## config.mk

```make
export PLATFORM = ihp-sg13g2
export DESIGN_NAME = slot_game_ctrl_flat
export DESIGN_NICKNAME = d
export VERILOG_FILES = /design/src/rtl/slot_game_ctrl_if.sv /design/src/rtl/slot_game_ctrl.sv /design/src/flat_wrapper.sv
export SDC_FILE = /design/constraint.sdc
export NUM_CORES = 1
export LEC_CHECK = 0
export BUFFER_PORTS_ARGS = -buffer_cell sg13g2_buf_2
export CELL_PAD_IN_SITES_DETAIL_PLACEMENT = 0
export CELL_PAD_IN_SITES_GLOBAL_PLACEMENT = 1
export CORE_MARGIN = 22
export CORE_UTILIZATION = 48
export CTS_CLUSTER_DIAMETER = 200
export DETAILED_ROUTE_END_ITERATION = 16
export GPL_TIMING_DRIVEN = 0
export PLACE_DENSITY_LB_ADDON = 0.1
export SLEW_MARGIN = 40
export SYNTH_ARGS = -nofsm -noshare
export SYNTH_HDL_FRONTEND = slang
export SYNTH_SLANG_ARGS = --single-unit
```

## constraint.sdc

```tcl
create_clock -name clk -period 3.3 [get_ports clk]
set_clock_uncertainty 0.1 [all_clocks]
set_input_delay 0.33 -clock clk [delete_from_list [all_inputs] [get_ports clk]]
set_output_delay 0.33 -clock clk [all_outputs]
set_load 0.1 [all_outputs]
```

## src/rtl/slot_game_ctrl_if.sv

```systemverilog
// Button, reel and display signals of the slot game controller.
// master drives buttons and reel symbols; slave (the controller) drives reel enables, credit and status.
interface slot_game_ctrl_if #(
   parameter int NUM_REELS = 3,
   parameter int SYM_W     = 3,
   parameter int CW        = 7
);
   logic                       c_in;
   logic                       game_start;
   logic                       stop;
   logic                       cash_out;
   logic [NUM_REELS*SYM_W-1:0] reel_sym;
   logic [NUM_REELS-1:0]       reel_run;
   logic [CW-1:0]              credit;
   logic [CW-1:0]              payout;
   logic                       win;
   logic                       coin_rej;
   logic                       coin_out;
   logic [2:0]                 state;

   modport master (
      output c_in, game_start, stop, cash_out, reel_sym,
      input  reel_run, credit, payout, win, coin_rej, coin_out, state
   );

   modport slave (
      input  c_in, game_start, stop, cash_out, reel_sym,
      output reel_run, credit, payout, win, coin_rej, coin_out, state
   );
endinterface

```

## src/rtl/slot_game_ctrl.sv

```systemverilog
// Slot-machine controller: saturating credit, bet per spin, reel-by-reel stop, payout scoring.
// All outputs registered; a button edge is acted on at the clock edge that samples it.
module slot_game_ctrl #(
   parameter int NUM_REELS   = 3,
   parameter int SYM_W       = 3,
   parameter int CREDIT_MAX  = 99,
   parameter int CREDIT_INIT = 0,
   parameter int BET         = 1,
   parameter int PAY_MULT    = 2,
   localparam int CW         = $clog2(CREDIT_MAX + 1)
) (
   input  logic             clk,
   input  logic             clrb,
   slot_game_ctrl_if.slave  bus
);
   localparam int SW = CW + SYM_W + 1;
   localparam logic [SW-1:0] MAX_W  = SW'(CREDIT_MAX);
   localparam logic [SW-1:0] MULT_W = SW'(PAY_MULT);
   localparam logic [CW-1:0] MAX_C  = CW'(CREDIT_MAX);
   localparam logic [CW-1:0] BET_C  = CW'(BET);
   localparam logic [CW-1:0] INIT_C = CW'(CREDIT_INIT);

   typedef enum logic [2:0] {
      S_IDLE  = 3'd0,
      S_READY = 3'd1,
      S_SPIN  = 3'd2,
      S_EVAL  = 3'd3,
      S_PAY   = 3'd4,
      S_FULL  = 3'd5
   } state_t;

   state_t               state_q, state_nxt;
   logic [CW-1:0]        credit_q, credit_nxt;
   logic [CW-1:0]        payout_q, payout_nxt;
   logic [NUM_REELS-1:0] reel_run_q, reel_run_nxt;
   logic                 win_q, win_nxt;
   logic                 coin_rej_q, coin_rej_nxt;
   logic                 coin_out_q, coin_out_nxt;
   logic                 c_in_q, start_q, stop_q, cash_q;

   logic                 coin_e, start_e, stop_e, cash_e;
   logic [CW-1:0]        coin_sum, pay_sum, eval_pay;
   logic [NUM_REELS-1:0] run_cleared;
   logic [SYM_W-1:0]     sym0;
   logic                 all_eq;

   function automatic logic [CW-1:0] clamp(input logic [SW-1:0] v);
      return (v > MAX_W) ? MAX_C : v[CW-1:0];
   endfunction

   assign coin_e  = bus.c_in       & ~c_in_q;
   assign start_e = bus.game_start & ~start_q;
   assign stop_e  = bus.stop       & ~stop_q;
   assign cash_e  = bus.cash_out   & ~cash_q;

   assign coin_sum    = clamp(SW'(credit_q) + SW'(coin_e));
   assign pay_sum     = clamp(SW'(credit_q) + SW'(payout_q) + SW'(coin_e));
   // Lowest set bit cleared: one reel stops per STOP edge, index 0 first.
   assign run_cleared = reel_run_q & (reel_run_q - NUM_REELS'(1));
   assign sym0        = bus.reel_sym[SYM_W-1:0];

   always_comb begin
      all_eq = 1'b1;
      for (int i = 1; i < NUM_REELS; i++) begin
         if (bus.reel_sym[i*SYM_W +: SYM_W] != sym0) all_eq = 1'b0;
      end
      eval_pay = all_eq ? clamp(SW'(sym0) * MULT_W) : '0;
   end

   always_ff @(posedge clk) begin
      if (!clrb) begin
         state_q    <= S_IDLE;
         credit_q   <= INIT_C;
         payout_q   <= '0;
         reel_run_q <= '0;
         win_q      <= 1'b0;
         coin_rej_q <= 1'b0;
         coin_out_q <= 1'b0;
         c_in_q     <= 1'b0;
         start_q    <= 1'b0;
         stop_q     <= 1'b0;
         cash_q     <= 1'b0;
      end else begin
         state_q    <= state_nxt;
         credit_q   <= credit_nxt;
         payout_q   <= payout_nxt;
         reel_run_q <= reel_run_nxt;
         win_q      <= win_nxt;
         coin_rej_q <= coin_rej_nxt;
         coin_out_q <= coin_out_nxt;
         c_in_q     <= bus.c_in;
         start_q    <= bus.game_start;
         stop_q     <= bus.stop;
         cash_q     <= bus.cash_out;
      end
   end

   always_comb begin
      state_nxt = S_IDLE;
      case (state_q)
         S_IDLE: begin
            if (cash_e && credit_q != '0) state_nxt = S_IDLE;
            else if (coin_sum == MAX_C)   state_nxt = S_FULL;
            else if (coin_sum >= BET_C)   state_nxt = S_READY;
            else                          state_nxt = S_IDLE;
         end
         S_READY: begin
            if (coin_sum == MAX_C) state_nxt = S_FULL;
            else if (cash_e)       state_nxt = S_IDLE;
            else if (start_e)      state_nxt = S_SPIN;
            else                   state_nxt = S_READY;
         end
         S_SPIN:  state_nxt = (stop_e && run_cleared == '0) ? S_EVAL : S_SPIN;
         S_EVAL:  state_nxt = S_PAY;
         S_PAY: begin
            if (pay_sum == MAX_C)     state_nxt = S_FULL;
            else if (pay_sum >= BET_C) state_nxt = S_READY;
            else                      state_nxt = S_IDLE;
         end
         S_FULL:  state_nxt = cash_e ? S_IDLE : S_FULL;
         default: state_nxt = S_IDLE;
      endcase
   end

   always_comb begin
      credit_nxt   = credit_q;
      payout_nxt   = payout_q;
      reel_run_nxt = reel_run_q;
      win_nxt      = 1'b0;
      coin_rej_nxt = 1'b0;
      coin_out_nxt = 1'b0;
      case (state_q)
         S_IDLE: begin
            if (cash_e && credit_q != '0) begin
               credit_nxt   = '0;
               coin_out_nxt = 1'b1;
            end else begin
               credit_nxt = coin_sum;
            end
         end
         S_READY: begin
            if (coin_sum == MAX_C) begin
               credit_nxt = coin_sum;
            end else if (cash_e) begin
               credit_nxt   = '0;
               coin_out_nxt = 1'b1;
            end else if (start_e) begin
               credit_nxt   = coin_sum - BET_C;
               reel_run_nxt = '1;
            end else begin
               credit_nxt = coin_sum;
            end
         end
         S_SPIN: begin
            credit_nxt = coin_sum;
            if (stop_e) reel_run_nxt = run_cleared;
         end
         // WIN is raised on entry to PAY so it is high exactly while STATE reads PAY.
         S_EVAL: begin
            credit_nxt = coin_sum;
            payout_nxt = eval_pay;
            win_nxt    = (eval_pay != '0);
         end
         S_PAY: credit_nxt = pay_sum;
         S_FULL: begin
            if (cash_e) begin
               credit_nxt   = '0;
               coin_out_nxt = 1'b1;
            end else if (coin_e) begin
               coin_rej_nxt = 1'b1;
            end
         end
         default: reel_run_nxt = '0;
      endcase
   end

   assign bus.state    = state_q;
   assign bus.credit   = credit_q;
   assign bus.payout   = payout_q;
   assign bus.reel_run = reel_run_q;
   assign bus.win      = win_q;
   assign bus.coin_rej = coin_rej_q;
   assign bus.coin_out = coin_out_q;
endmodule
```

## src/flat_wrapper.sv

```systemverilog
// flat-port wrapper written by rule: the top's interface ports become plain ports
module slot_game_ctrl_flat 
#(
   parameter int NUM_REELS   = 3,
   parameter int SYM_W       = 3,
   parameter int CREDIT_MAX  = 99,
   parameter int CREDIT_INIT = 0,
   parameter int BET         = 1,
   parameter int PAY_MULT    = 2,
   localparam int CW         = $clog2(CREDIT_MAX + 1)
)
  (clk, clrb, bus_c_in, bus_game_start, bus_stop, bus_cash_out, bus_reel_sym, bus_reel_run, bus_credit, bus_payout, bus_win, bus_coin_rej, bus_coin_out, bus_state);
  slot_game_ctrl_if #(.NUM_REELS(NUM_REELS), .SYM_W(SYM_W)) bus_i ();
  input  logic clk;
  input  logic clrb;
  input wire logic [$bits(bus_i.c_in)-1:0] bus_c_in;
  input wire logic [$bits(bus_i.game_start)-1:0] bus_game_start;
  input wire logic [$bits(bus_i.stop)-1:0] bus_stop;
  input wire logic [$bits(bus_i.cash_out)-1:0] bus_cash_out;
  input wire logic [$bits(bus_i.reel_sym)-1:0] bus_reel_sym;
  output wire logic [$bits(bus_i.reel_run)-1:0] bus_reel_run;
  output wire logic [$bits(bus_i.credit)-1:0] bus_credit;
  output wire logic [$bits(bus_i.payout)-1:0] bus_payout;
  output wire logic [$bits(bus_i.win)-1:0] bus_win;
  output wire logic [$bits(bus_i.coin_rej)-1:0] bus_coin_rej;
  output wire logic [$bits(bus_i.coin_out)-1:0] bus_coin_out;
  output wire logic [$bits(bus_i.state)-1:0] bus_state;
  assign bus_i.c_in = bus_c_in;
  assign bus_i.game_start = bus_game_start;
  assign bus_i.stop = bus_stop;
  assign bus_i.cash_out = bus_cash_out;
  assign bus_i.reel_sym = bus_reel_sym;
  assign bus_reel_run = bus_i.reel_run;
  assign bus_credit = bus_i.credit;
  assign bus_payout = bus_i.payout;
  assign bus_win = bus_i.win;
  assign bus_coin_rej = bus_i.coin_rej;
  assign bus_coin_out = bus_i.coin_out;
  assign bus_state = bus_i.state;
  slot_game_ctrl #(.NUM_REELS(NUM_REELS), .SYM_W(SYM_W), .CREDIT_MAX(CREDIT_MAX), .CREDIT_INIT(CREDIT_INIT), .BET(BET), .PAY_MULT(PAY_MULT)) u_core (.clk(clk), .clrb(clrb), .bus(bus_i));
endmodule
```

# Word level (Yosys, flattened, before mapping)
# Cells that the tools add are included.
# Widths: inputs -> output; s select.
# totals
ff_bits,27
in_bits,15
out_inout_bits,23
wordCells,91
# classes
n_addsub,5
order_cmp,4
n_eq_ne,14
mux,32
n_bitwise,12
reduce_logical,13
# ops
cell,n
$mux 7,7
$pmux 7 s5,1
$mux 3,10
$gt 11x7->1 const B,2
$pmux 3 s6,1
$eq 7x7->1 const B,2
$ge 7x1->1 const B,2
$reduce_bool 7->1,2
$add 11x1->11,1
$mux 1,9
$pmux 3 s3,1
$add 7x1->8,1
$add 7x7->8,1
$not 1->1,7
$sub 7x1->7 const B,1
$eq 3x2->1 const B,2
$eq 3x3->1 const B,2
$logic_not 3->1,2
$ne 2x1->1 const B,3
$ne 3x3->1,2
$reduce_and 5->1,1
$reduce_bool 5->1,1
$and 1x1->1,4
$mux 4,1
other kinds (11),14

# Depth between registers and ports, before layout
# Gate-level depths: netlist of run 1.
# logic_depth
ltp_word,10
depth_mapped,9
depth_no_buf,7

# Worst setup path after synthesis of run 1
# Ideal clock, no wire load.
# synth_path
path_kind,register to register
start,register u_core.credit_q[0] (netlist: u_core.bus.credit[0])
end,register u_core.credit_q[5] (netlist: u_core.bus.credit[5])
setup_time_ns,0.139
t_arrival_ns,1.554
required_ns,3.061
setup_slack_ns,1.507
path_stages_with_launch,10
path_buffers,2
synth_period_minus_slack_ns,1.793
cell_sequence,dfrbpq_1 buf_8 nand3b_1 buf_4 nor2_2 a22oi_1 nor3_2 nand2b_1 nand4_1 a221oi_1
# synth_between
elab_chain_len,8
word_cells_on_any_way,16
cone_classes,add/sub (4); order compare (2); eq/ne (1); mux (7); reduce/logical (2)
# synth_lines
element,line_no,rtl
from (decl),slot_game_ctrl.sv:33,"logic [CW-1:0] credit_q, credit_nxt;"
from (signal assigned),slot_game_ctrl.sv:85,credit_q <= credit_nxt;
$add 7x1->8,slot_game_ctrl.sv:56,assign coin_sum = clamp(SW'(credit_q) + SW'(coin_e));
$gt 11x7->1,slot_game_ctrl.sv:48,return (v > MAX_W) ? MAX_C : v[CW-1:0];
$mux 7,slot_game_ctrl.sv:48,
$sub 7x1->7,slot_game_ctrl.sv:148,credit_nxt = coin_sum - BET_C;
$mux 7,slot_game_ctrl.sv:147,end else if (start_e) begin
$mux 7,slot_game_ctrl.sv:144,end else if (cash_e) begin
$mux 7,slot_game_ctrl.sv:142,if (coin_sum == MAX_C) begin
$pmux 7 s5 *,slot_game_ctrl.sv:132,case (state_q)
# Mark *: on every way between the ends. The rest lies on a longest branch, timed or not.
# A chain may end at the register's enable or synchronous reset.

# Worst setup path after layout of run 1
# Same ends and word-level chain as after synthesis.

==> run metrics, run 1 <==
setup slack, reg-to-reg=1.18 ns; Fin Setup TNS=0 ns; design area=4580 µm²; min cycle time layout=2.12 ns; Peak Freq=471 MHz; Setup crit start kind=flop; GPL Wtd Cong=0.527; cell mode on critical path=buf_1; CP max stage delay=0.37 ns; RSZ-0062 raised after global routing=no; Initial Util=50.2%; placed instance count=376; area of the multi-input gates=2450 µm²; synth cell count leaders=o21ai_1 (30), a21oi_1 (28), nor2_1 (26); die area=18,000 µm²; Clock Latency Late Sink=0.19 ns; pwr dens=175 nW/µm²; status=complete, no violations; CP arrival=2.06 ns; Final Cycle Share=64.4%; Iteration-0 DRC Markers=236; family with the most delay on the worst path=simple AND/OR/NAND/NOR gates; crit end category=flop; Buf+Inv Stages, Crit Path=4; max-cap viol count=0; Filler Cells Inserted=501; final wirelength=9380 µm; die span in y=134 µm; Num CTS Buffers=5; worst r2r src=u_core.bus.credit[0]; largest net degree at the start of global routing=9; I/O pins=38; Synth top area share=28.8%; hold_sp=bus_game_start; drt pass-1 iters=4; vias in the first global route=2,278; Post-synth top flop=dfrbpq_1; worst path required time=3.24 ns; initial antenna violation count=0; Final #Nets=398; wire per inst=24.6 µm; Final Hold Viols=0; tap cell count=0; register area=1130 µm²; P&R area growth vs syn=17.1%; total grt overflow=0; relative slew slack=84.1%; hold_buf cts=0; CTS Buffer Depth=2; CTS tree=done; vias=2,392; flops & latches, synth=23; top post-synthesis cells by area=dfrbpq_1 (29%), o21ai_1 (7.0%), a21oi_1 (6.5%); cell with the most instances after synthesis=o21ai_1; post-route insts no fill=382; Synth warnings=1; # DRC=0; utilization of the core after routing=58.7%; Chip Width=134 µm; LEAKAGE=210 nW; Distinct cells, synth=35; post_cts resized=0; row count=23; Overall Global Routing Usage=7.22%; antenna cells=0; root buffer cell=buf_4; critical-path cell list=buf_8, buf_1, nand3b_1, buf_4, buf_1, nor3_1, a21oi_1, nand2b_1, nand4_1, a221oi_1; maximum vdd drop=2.13 mV; dpl cell area=4500 µm²; Yosys top cell by area=dfrbpq_1; Most Crowded Layer GR=Metal2; antenna viol nets, final=0; first-pass GRT wire length=14,600 µm; CP startpoint=u_core.bus.credit[0]; max-fanout violation count=0; Max stage delay cell, worst path=nor3_1; slew at the pin with the worst max-slew slack=0.399 ns; Metal4 Track Usage GR=0%; HPWL after DPL=7700 µm; Hold Path Class=in2reg; Slew Viols, Final=0; clock slew at reported path FFs=0.05 ns; layout cell share with drive strength beyond 1=15.4%; sequential area share after synthesis=28.8%; Syn Inst Count=303; PortBufs=33; critical path class=reg2reg; Metal3 GRT Util=11.2%; htree depth=2; Mapped Area=3910 µm²; count of final setup violators=0; core area=7800 µm²; Setup Fix Bufs, Post-CTS=0; Metal2 Track Usage GR=18.6%; Via density=6.26; crit-path max FO=8; Synth Area per Inst=12.9 µm²; clock sink count=23
## layout make-up
class | count | share of cell area (%)
flip-flops and latches | 23 | 24.6
tie cells | 27 | 4.28
multi-input cells | 246 | 53.4
clock inverters | 1 | 0.119
clock buffers | 5 | 1.58
repair buffers | 48 | 8.91
inverters | 13 | 1.54
plain buffers | 19 | 5.54
## cells in the final DEF (no fill, tap or decap), drive strengths merged, types with 4 or more instances in the layout
| cell | instances |
|---|---|
| a21o | 7 |
| a21oi | 31 |
| a221oi | 9 |
| a22oi | 8 |
| and2 | 12 |
| buf | 72 |
| dfrbpq | 23 |
| inv | 14 |
| mux2 | 4 |
| nand2 | 24 |
| nand2b | 8 |
| nand3 | 20 |
| nand3b | 4 |
| nand4 | 6 |
| nor2 | 28 |
| nor2b | 9 |
| nor3 | 15 |
| nor4 | 5 |
| o21ai | 30 |
| or2 | 7 |
| or3 | 5 |
| tiehi | 23 |
| tielo | 4 |
| xnor2 | 9 |
## path summary, 6_finish.rpt
check                           end  cells after the start
max            u_core.bus.credit[5]                     10
min                  u_core.start_q                      2
max reg2reg    u_core.bus.credit[5]                     10
min reg2reg  u_core.bus.reel_run[2]                      2
## per-stage QoR
stage	setup slack [ns]	power (mW)	hold WS [ns]
2_1_floorplan	1.51	0.617	0.260
3_3_place_gp	1.48	0.673	0.206
3_5_place_dp	1.23	0.680	0.221
4_1_cts	1.20	0.801	0.183
5_1_grt	1.03	0.835	0.178
6_report	1.18	0.800	0.188
## where the power goes
part	total [mW]	internal (mW)	switching, mW
clock network	0.120	0.0569	0.0634
registers	0.411	0.398	0.0129
logic	0.269	0.0895	0.179
## worst register-to-register path, stage delays in order (launching register included)
cell      delay, ns
dfrbpq_1       0.21
buf_8          0.08
buf_1          0.18
nand3b_1       0.17
buf_4          0.12
buf_1          0.16
nor3_1         0.37
a21oi_1        0.16
nand2b_1       0.06
nand4_1        0.15
a221oi_1       0.20
## flip-flops by register name, summed over array words and instances, names as in the netlist, 3 cells and up
| name | flops |
|---|---|
| u_core.bus.state | 3 |
| u_core.bus.reel_run | 3 |
| u_core.bus.payout | 3 |
| u_core.bus.credit | 7 |
## per-layer routing
layer	wire (µm)	part of all wire (%)
Metal2	4820	51
Metal3	4170	44
Metal4	385	4.1
Metal5	0	0
## logic make-up (layout without fill, tap and decap cells)
kind of cell	Yosys count	count (layout)	share of synthesized area, %
AND/OR/NAND/NOR	146	146	34.2
other	2	27	0.371
AO/OA/AOI/OAI	85	85	22.4
multiplexers	4	4	1.85
buffers and inverters	32	86	8.30
flip-flops	23	23	28.8
XOR/XNOR	11	11	4.08
No activity file was read; power rests on OpenSTA's default activity.
==> run 2: changes to the inputs <==
--- a/config.mk
+++ b/config.mk
@@ -9,7 +9,7 @@
 export CELL_PAD_IN_SITES_DETAIL_PLACEMENT = 0
 export CELL_PAD_IN_SITES_GLOBAL_PLACEMENT = 1
 export CORE_MARGIN = 22
-export CORE_UTILIZATION = 48
+export CORE_UTILIZATION = 40
 export CTS_CLUSTER_DIAMETER = 200
 export DETAILED_ROUTE_END_ITERATION = 16
 export GPL_TIMING_DRIVEN = 0
==> constraint.sdc (replaced) <==
create_clock -name clk -period 1.9 [get_ports clk]
set_clock_uncertainty 0.1 [all_clocks]
set_input_delay 0.19 -clock clk [delete_from_list [all_inputs] [get_ports clk]]
set_output_delay 0.19 -clock clk [all_outputs]
set_load 0.1 [all_outputs]
==> run 2 against run 1 <==
- register-to-register slack worse by 1.1 ns
- sequential share of layout area decreased by 0.63 points
- largest cell class unchanged
- flip-flop and latch count unchanged
- critical endpoint is now u_core.bus.credit[4]
- sequential power up 73%
- setup slack got worse by 1.1 ns
- worst hold slack got worse by 0.14 ns
- critical path depth shrank 1
- critical path type unchanged
==> run metrics, run 2 (same netlist as run 1, synthesis figures left out) <==
max reg flops=7 (unchanged); wire length on Metal3=4300 µm (+3.0%); Overall Global Routing Usage=6.61% (-0.61 points); worst path required time=1.86 ns (-1.38 ns); CTS Buffer Depth=2 (unchanged); hold_buf cts=0 (unchanged); Setup crit start kind=flop; first-pass GRT wire length=15,000 µm (+2.4%); min cycle time layout=1.81 ns (-0.315 ns); PortBufs=33 (unchanged); Slew Viols, Final=0 (unchanged); critical-path cell list=buf_8, buf_1, and2_1, and3_1, xor2_1, nand2_1, a221oi_1, o21ai_1, a221oi_1; antenna cells=0 (unchanged); vias in the first global route=2,322 (+1.9%); max-fanout violation count=0 (unchanged); layout cell share with drive strength beyond 1=16.5% (+1.1 points); CP arrival=1.77 ns (-0.29 ns); Max stage delay cell, worst path=dfrbpq_1; status=complete, no violations; LEAKAGE=302 nW (+44%); final wirelength=9840 µm (+4.9%); highest routing layer actually used=Metal4; area of the multi-input gates=2460 µm² (+0.59%); core area=9300 µm² (+19%); die span in y=143 µm (+6.4%); vias=2,329 (-2.6%); cell mode on critical path=a221oi_1; Peak Freq=553 MHz (+17%); I/O pins=38 (unchanged); Min Hold Slack=0.0462 ns (-0.141 ns); Num CTS Buffers=5 (unchanged); drt pass-1 iters=4 (unchanged); wire per inst=25.0 µm (+1.7%); CP max stage delay=0.25 ns (-0.12 ns); slew at the pin with the worst max-slew slack=0.289 ns (-0.110 ns); maximum vdd drop=9.61 mV (+350%); # DRC=0 (unchanged); relative slew slack=88.5% (+4.4 points); HPWL after DPL=7700 µm (about the same); clock slew at reported path FFs=0.05 ns (about the same); clock sink count=23 (unchanged); Final Cycle Share=95.2% (+31 points); register area=1130 µm² (unchanged); Via density=5.91 (-5.6%); total grt overflow=0 (unchanged); Clock Latency Late Sink=0.20 ns (about the same); wl on Metal2=4960 µm (+2.8%); root buffer cell=buf_4; GPL Wtd Cong=0.524 (-0.61%); Chip Width=143 µm (+6.4%); Final Hold Viols=0 (unchanged); critical path class=reg2reg; design area=4700 µm² (+2.6%); dpl cell area=4500 µm² (unchanged); crit-path max FO=8 (unchanged); most frequent cells in the layout=buf_2 (37), buf_1 (32), o21ai_1 (30), a21oi_1 (28), nor2_1 (26); htree depth=2 (unchanged); CTS tree=done; P&R area growth vs syn=20.1%; crit end category=flop; pwr dens=299 nW/µm² (+71%); Fin Setup TNS=0 ns (unchanged); count of final setup violators=0 (unchanged); row count=25 (+8.7%); worst r2r src=u_core.bus.credit[1]; Iteration-0 DRC Markers=182 (-23%); hold_sp=bus_game_start; largest net degree at the start of global routing=9 (unchanged); Final #Nets=410 (+3.0%); CP startpoint=u_core.bus.credit[1]; commonest non-fill, non-tap cell in the layout=buf_2; Filler Cells Inserted=594 (+19%); Metal4 wire length=589 µm (+53%); tap cell count=0 (unchanged); die area=20,400 µm² (+13%); initial antenna violation count=0 (unchanged); antenna viol nets, final=0 (unchanged); max-cap viol count=0 (unchanged); Hold Path Class=in2reg; Initial Util=42.1% (-8.1 points)
run 2: cell count changes in the layout (fill, tap and decap cells not counted), sizes merged:
cell,previous run,this run
buf,72,84
run 2: what timing repair did:
action	in CTS	in global routing
endpoints found under the setup margin	8	9
gates cloned	0	0
setup buffers	3	9
gates resized for setup	3	4
pin swaps	1	8
run 2: metrics by stage:
stage	worst slack (ns)	instances	total power, mW	util, %
2_1_floorplan	0.107	328	1.07	-
3_3_place_gp	0.238	361	1.18	47.3
3_5_place_dp	-0.104	376	1.18	48.4
4_1_cts	0.0228	385	1.41	49.6
5_1_grt	-0.0286	394	1.47	50.6
6_report	0.0911	394	1.41	50.6
run 2: final cells by class:
type	instances	area share (%)
Tie cell	27	4.17
Sequential cell	23	24.0
Clock buffer	5	1.54
Multi-Input combinational cell	246	52.4
Clock inverter	1	0.116
Buffer	19	5.40
Inverter	13	1.51
Timing Repair Buffer	60	10.9
run 2: critical path, delay by kind of cell (launching register included):
| family | cells | cell delay [ns] |
|---|---|---|
| AOI/OAI and AO/OA | 3 | 0.39 |
| xor gates and xnor gates | 1 | 0.15 |
| buffers and inverters | 2 | 0.29 |
| DFF | 1 | 0.25 |
| and+or+nand+nor | 3 | 0.48 |
run 2: path summary, 6_finish.rpt:
check                            to  slack [ns]  depth (start not counted)
max            u_core.bus.credit[4]        0.09                          9
min                  u_core.start_q        0.05                          2
max reg2reg    u_core.bus.credit[4]        0.09                          9
min reg2reg  u_core.bus.reel_run[2]        0.22                          2
run 2: power by group:
group / switching, mW / internal (mW) / total (mW)
combinational: 0.316 / 0.166 / 0.482
clock: 0.114 / 0.0989 / 0.214
sequential: 0.0206 / 0.692 / 0.712
total: 0.451 / 0.957 / 1.41
run 2: routing by layer:
metal / track usage [%] / vias to the layer above
Metal1: - / 1242
Metal2: 17.3 / 1004
Metal3: 10.1 / 83
Metal4: 0 / 0
Metal5: 0 / -
==> run 3: changes to the inputs <==
--- a/config.mk
+++ b/config.mk
@@ -5,13 +5,13 @@
 export SDC_FILE = /design/constraint.sdc
 export NUM_CORES = 1
 export LEC_CHECK = 0
-export BUFFER_PORTS_ARGS = -buffer_cell sg13g2_buf_2
 export CELL_PAD_IN_SITES_DETAIL_PLACEMENT = 0
 export CELL_PAD_IN_SITES_GLOBAL_PLACEMENT = 1
 export CORE_MARGIN = 22
-export CORE_UTILIZATION = 40
+export CORE_UTILIZATION = 44
 export CTS_CLUSTER_DIAMETER = 200
 export DETAILED_ROUTE_END_ITERATION = 16
+export DONT_BUFFER_PORTS = 1
 export GPL_TIMING_DRIVEN = 0
 export PLACE_DENSITY_LB_ADDON = 0.1
 export SLEW_MARGIN = 40
==> run 3 against run 2 <==
- the flow now finishes with violations (negative setup slack)
- maximum frequency shrank 6.2%
- first-iteration DRC count rose by 3.3%
- register-to-register slack worse by 0.12 ns
- via count rose by 6.0%
- wire length grew 1.6%
- global-route usage is 0.35 points higher
- die area shrank 6.3%
- combinational power decreased by 15%
- critical path type unchanged
- critical endpoint is now u_core.bus.credit[5]
==> run metrics, run 3 (same netlist as run 1, synthesis figures left out) <==
wire per inst=26.2 µm (+4.8%); PortBufs=0 (-100%); Peak Freq=519 MHz (-6.2%); max-cap viol count=0 (unchanged); final wirelength=10,000 µm (+1.6%); root buffer cell=buf_4; tap cell count=0 (unchanged); Overall Global Routing Usage=6.97% (+0.35 points); count of final setup violators=2 (+2); Clock Latency Late Sink=0.19 ns (about the same); Clk pwr share=14.8% (-0.4 points); Via density=6.46 (+9.3%); WHS Endpoint=u_core.bus.coin_out; HPWL after DPL=7620 µm (-1.1%); maximum vdd drop=2.90 mV (-70%); Worst R2R Path Depth=11 (+2); clock slew at reported path FFs=0.05 ns (about the same); Fin Setup TNS=-0.0435 ns (-0.0435 ns); most frequent cells in the layout=buf_1 (48), o21ai_1 (30), a21oi_1 (27), nor2_1 (26); Gate power share=28.6% (-5.6 points); # DRC=0 (unchanged); largest net degree at the start of global routing=9 (unchanged); vias in the first global route=2,287 (-1.5%); cell internal pwr=0.974 mW (+1.8%); clock sink count=23 (unchanged); Num CTS Buffers=5 (unchanged); setup slack after layout=-0.0280 ns (-0.119 ns); Sw Pwr=0.455 mW (+0.83%); register area=1150 µm² (+1.9%); post-route insts no fill=382 (-3.0%); row count=24 (-4.0%); die span in y=138 µm (-3.2%); max reg flops=7 (unchanged); core area=8530 µm² (-8.2%); antenna cells=0 (unchanged); status=finished, violations left; critical path class=reg2reg; WHS Path Cells=2 (unchanged); relative slew slack=77.5% (-11 points); crit end category=flop; worst path required time=1.85 ns (about the same); CP arrival=1.88 ns (+0.11 ns); Final Cycle Share=101% (+6.3 points); Hold Path Class=in2reg; drt pass-1 iters=5 (+1); total grt overflow=0 (unchanged); first-pass GRT wire length=15,100 µm (+0.77%); slew at the pin with the worst max-slew slack=0.564 ns (+0.275 ns); commonest non-fill, non-tap cell in the layout=buf_1; utilization of the core after routing=54.9% (+4.4 points); Sequential Power Share=56.6% (+6.0 points); CTS tree=done; CTS Buffer Depth=2 (unchanged); RSZ-0062 raised after global routing=yes; sw frac=31.8% (-0.20 points); Final #Nets=398 (-2.9%); GPL Wtd Cong=0.529 (+1.1%); hold_sp=clrb; Filler Cells Inserted=518 (-13%); LEAKAGE=258 nW (-14%); Final Hold Viols=0 (unchanged); I/O pins=38 (unchanged); reg2reg end=u_core.bus.credit[5]; initial antenna violation count=0 (unchanged); htree depth=2 (unchanged); setup slack, reg-to-reg=-0.03 ns (-0.12 ns); Initial Util=45.9% (+3.8 points); Iteration-0 DRC Markers=188 (+3.3%); pwr dens=305 nW/µm² (+1.8%); placed instance count=343 (-8.8%); P&R area growth vs syn=19.7%; max-fanout violation count=0 (unchanged); Setup crit start kind=flop; antenna viol nets, final=0 (unchanged); layout cell share with drive strength beyond 1=12.8% (-3.7 points); crit-path max FO=8 (unchanged); vias=2,468 (+6.0%); failing checks=negative setup slack; min cycle time layout=1.93 ns (+0.119 ns); Chip Width=138 µm (-3.2%); die area=19,100 µm² (-6.3%); Slew Viols, Final=0 (unchanged); area of the multi-input gates=2470 µm² (+0.52%); worst r2r src=u_core.bus.credit[0]
-- run 3: cell type report --
type                            count  share of cell area (%)
Multi-Input combinational cell    246                    52.8
Sequential cell                    23                    24.5
Buffer                             19                    5.42
Tie cell                           27                    4.18
Clock inverter                      1                   0.116
Clock buffer                        5                    1.55
Inverter                           13                    1.51
Timing Repair Buffer               48                    9.91
-- run 3: stage by stage --
stage | setup WS (ns) | hold WS, ns | instance area, µm² | power, mW
finish | -0.0280 | 0.0102 | 4690 | 1.43
CTS | -0.00606 | 0.00496 | 4510 | 1.40
detailed placement | -0.490 | 0.180 | 4200 | 1.16
global placement | -0.135 | 0.178 | 4100 | 1.15
global route | -0.131 | 0.00201 | 4690 | 1.49
floorplan | 0.107 | 0.177 | 4100 | 1.07
-- run 3: timing repair --
action | in CTS | in global routing
gates resized for setup | 19 | 10
setup buffers | 17 | 14
endpoints found under the setup margin | 11 | 9
endpoints found under the hold margin | 3 | 0
pin swaps | 10 | 22
hold buffers | 3 | 0
-- run 3: routing by layer --
layer | up-vias | wire [µm] | GRT usage, %
Metal5 | - | 0 | 0
Metal3 | 98 | 4430 | 10.9
Metal4 | 0 | 562 | 0.195
Metal2 | 1150 | 5010 | 17.7
Metal1 | 1220 | - | -
-- run 3: worst max path at each step --
stage,from,to,slack [ns],cells after the start
finish,u_core.bus.credit[0],u_core.bus.credit[5],-0.03,11
global route,u_core.bus.credit[0],u_core.bus.credit[5],-0.13,11
CTS,u_core.bus.credit[0],u_core.bus.credit[5],-0.006,11
detailed placement,u_core.bus.credit[0],u_core.bus.credit[5],-0.49,11
global placement,u_core.bus.credit[0],u_core.bus.credit[5],-0.14,8
floorplan,u_core.bus.credit[0],u_core.bus.credit[5],0.11,9
-- run 3: power groups by stage --
stage               clock network (mW)  registers (mW)  logic (mW)
finish                           0.212           0.808       0.409
floorplan                            0           0.804       0.269
detailed placement                   0           0.814       0.344
CTS                              0.222           0.809       0.365
global placement                     0           0.814       0.335
global route                     0.238           0.812       0.440
-- run 3: critical path, cell delays in order, from the launching register on --
cell and delay [ns]:
dfrbpq_2 0.34, buf_8 0.14, buf_16 0.07, nand3b_1 0.11, buf_4 0.12, buf_16 0.07, nor2_2 0.06, a22oi_1 0.18
nor3_2 0.14, nand2b_1 0.11, nand4_1 0.16, a221oi_1 0.17
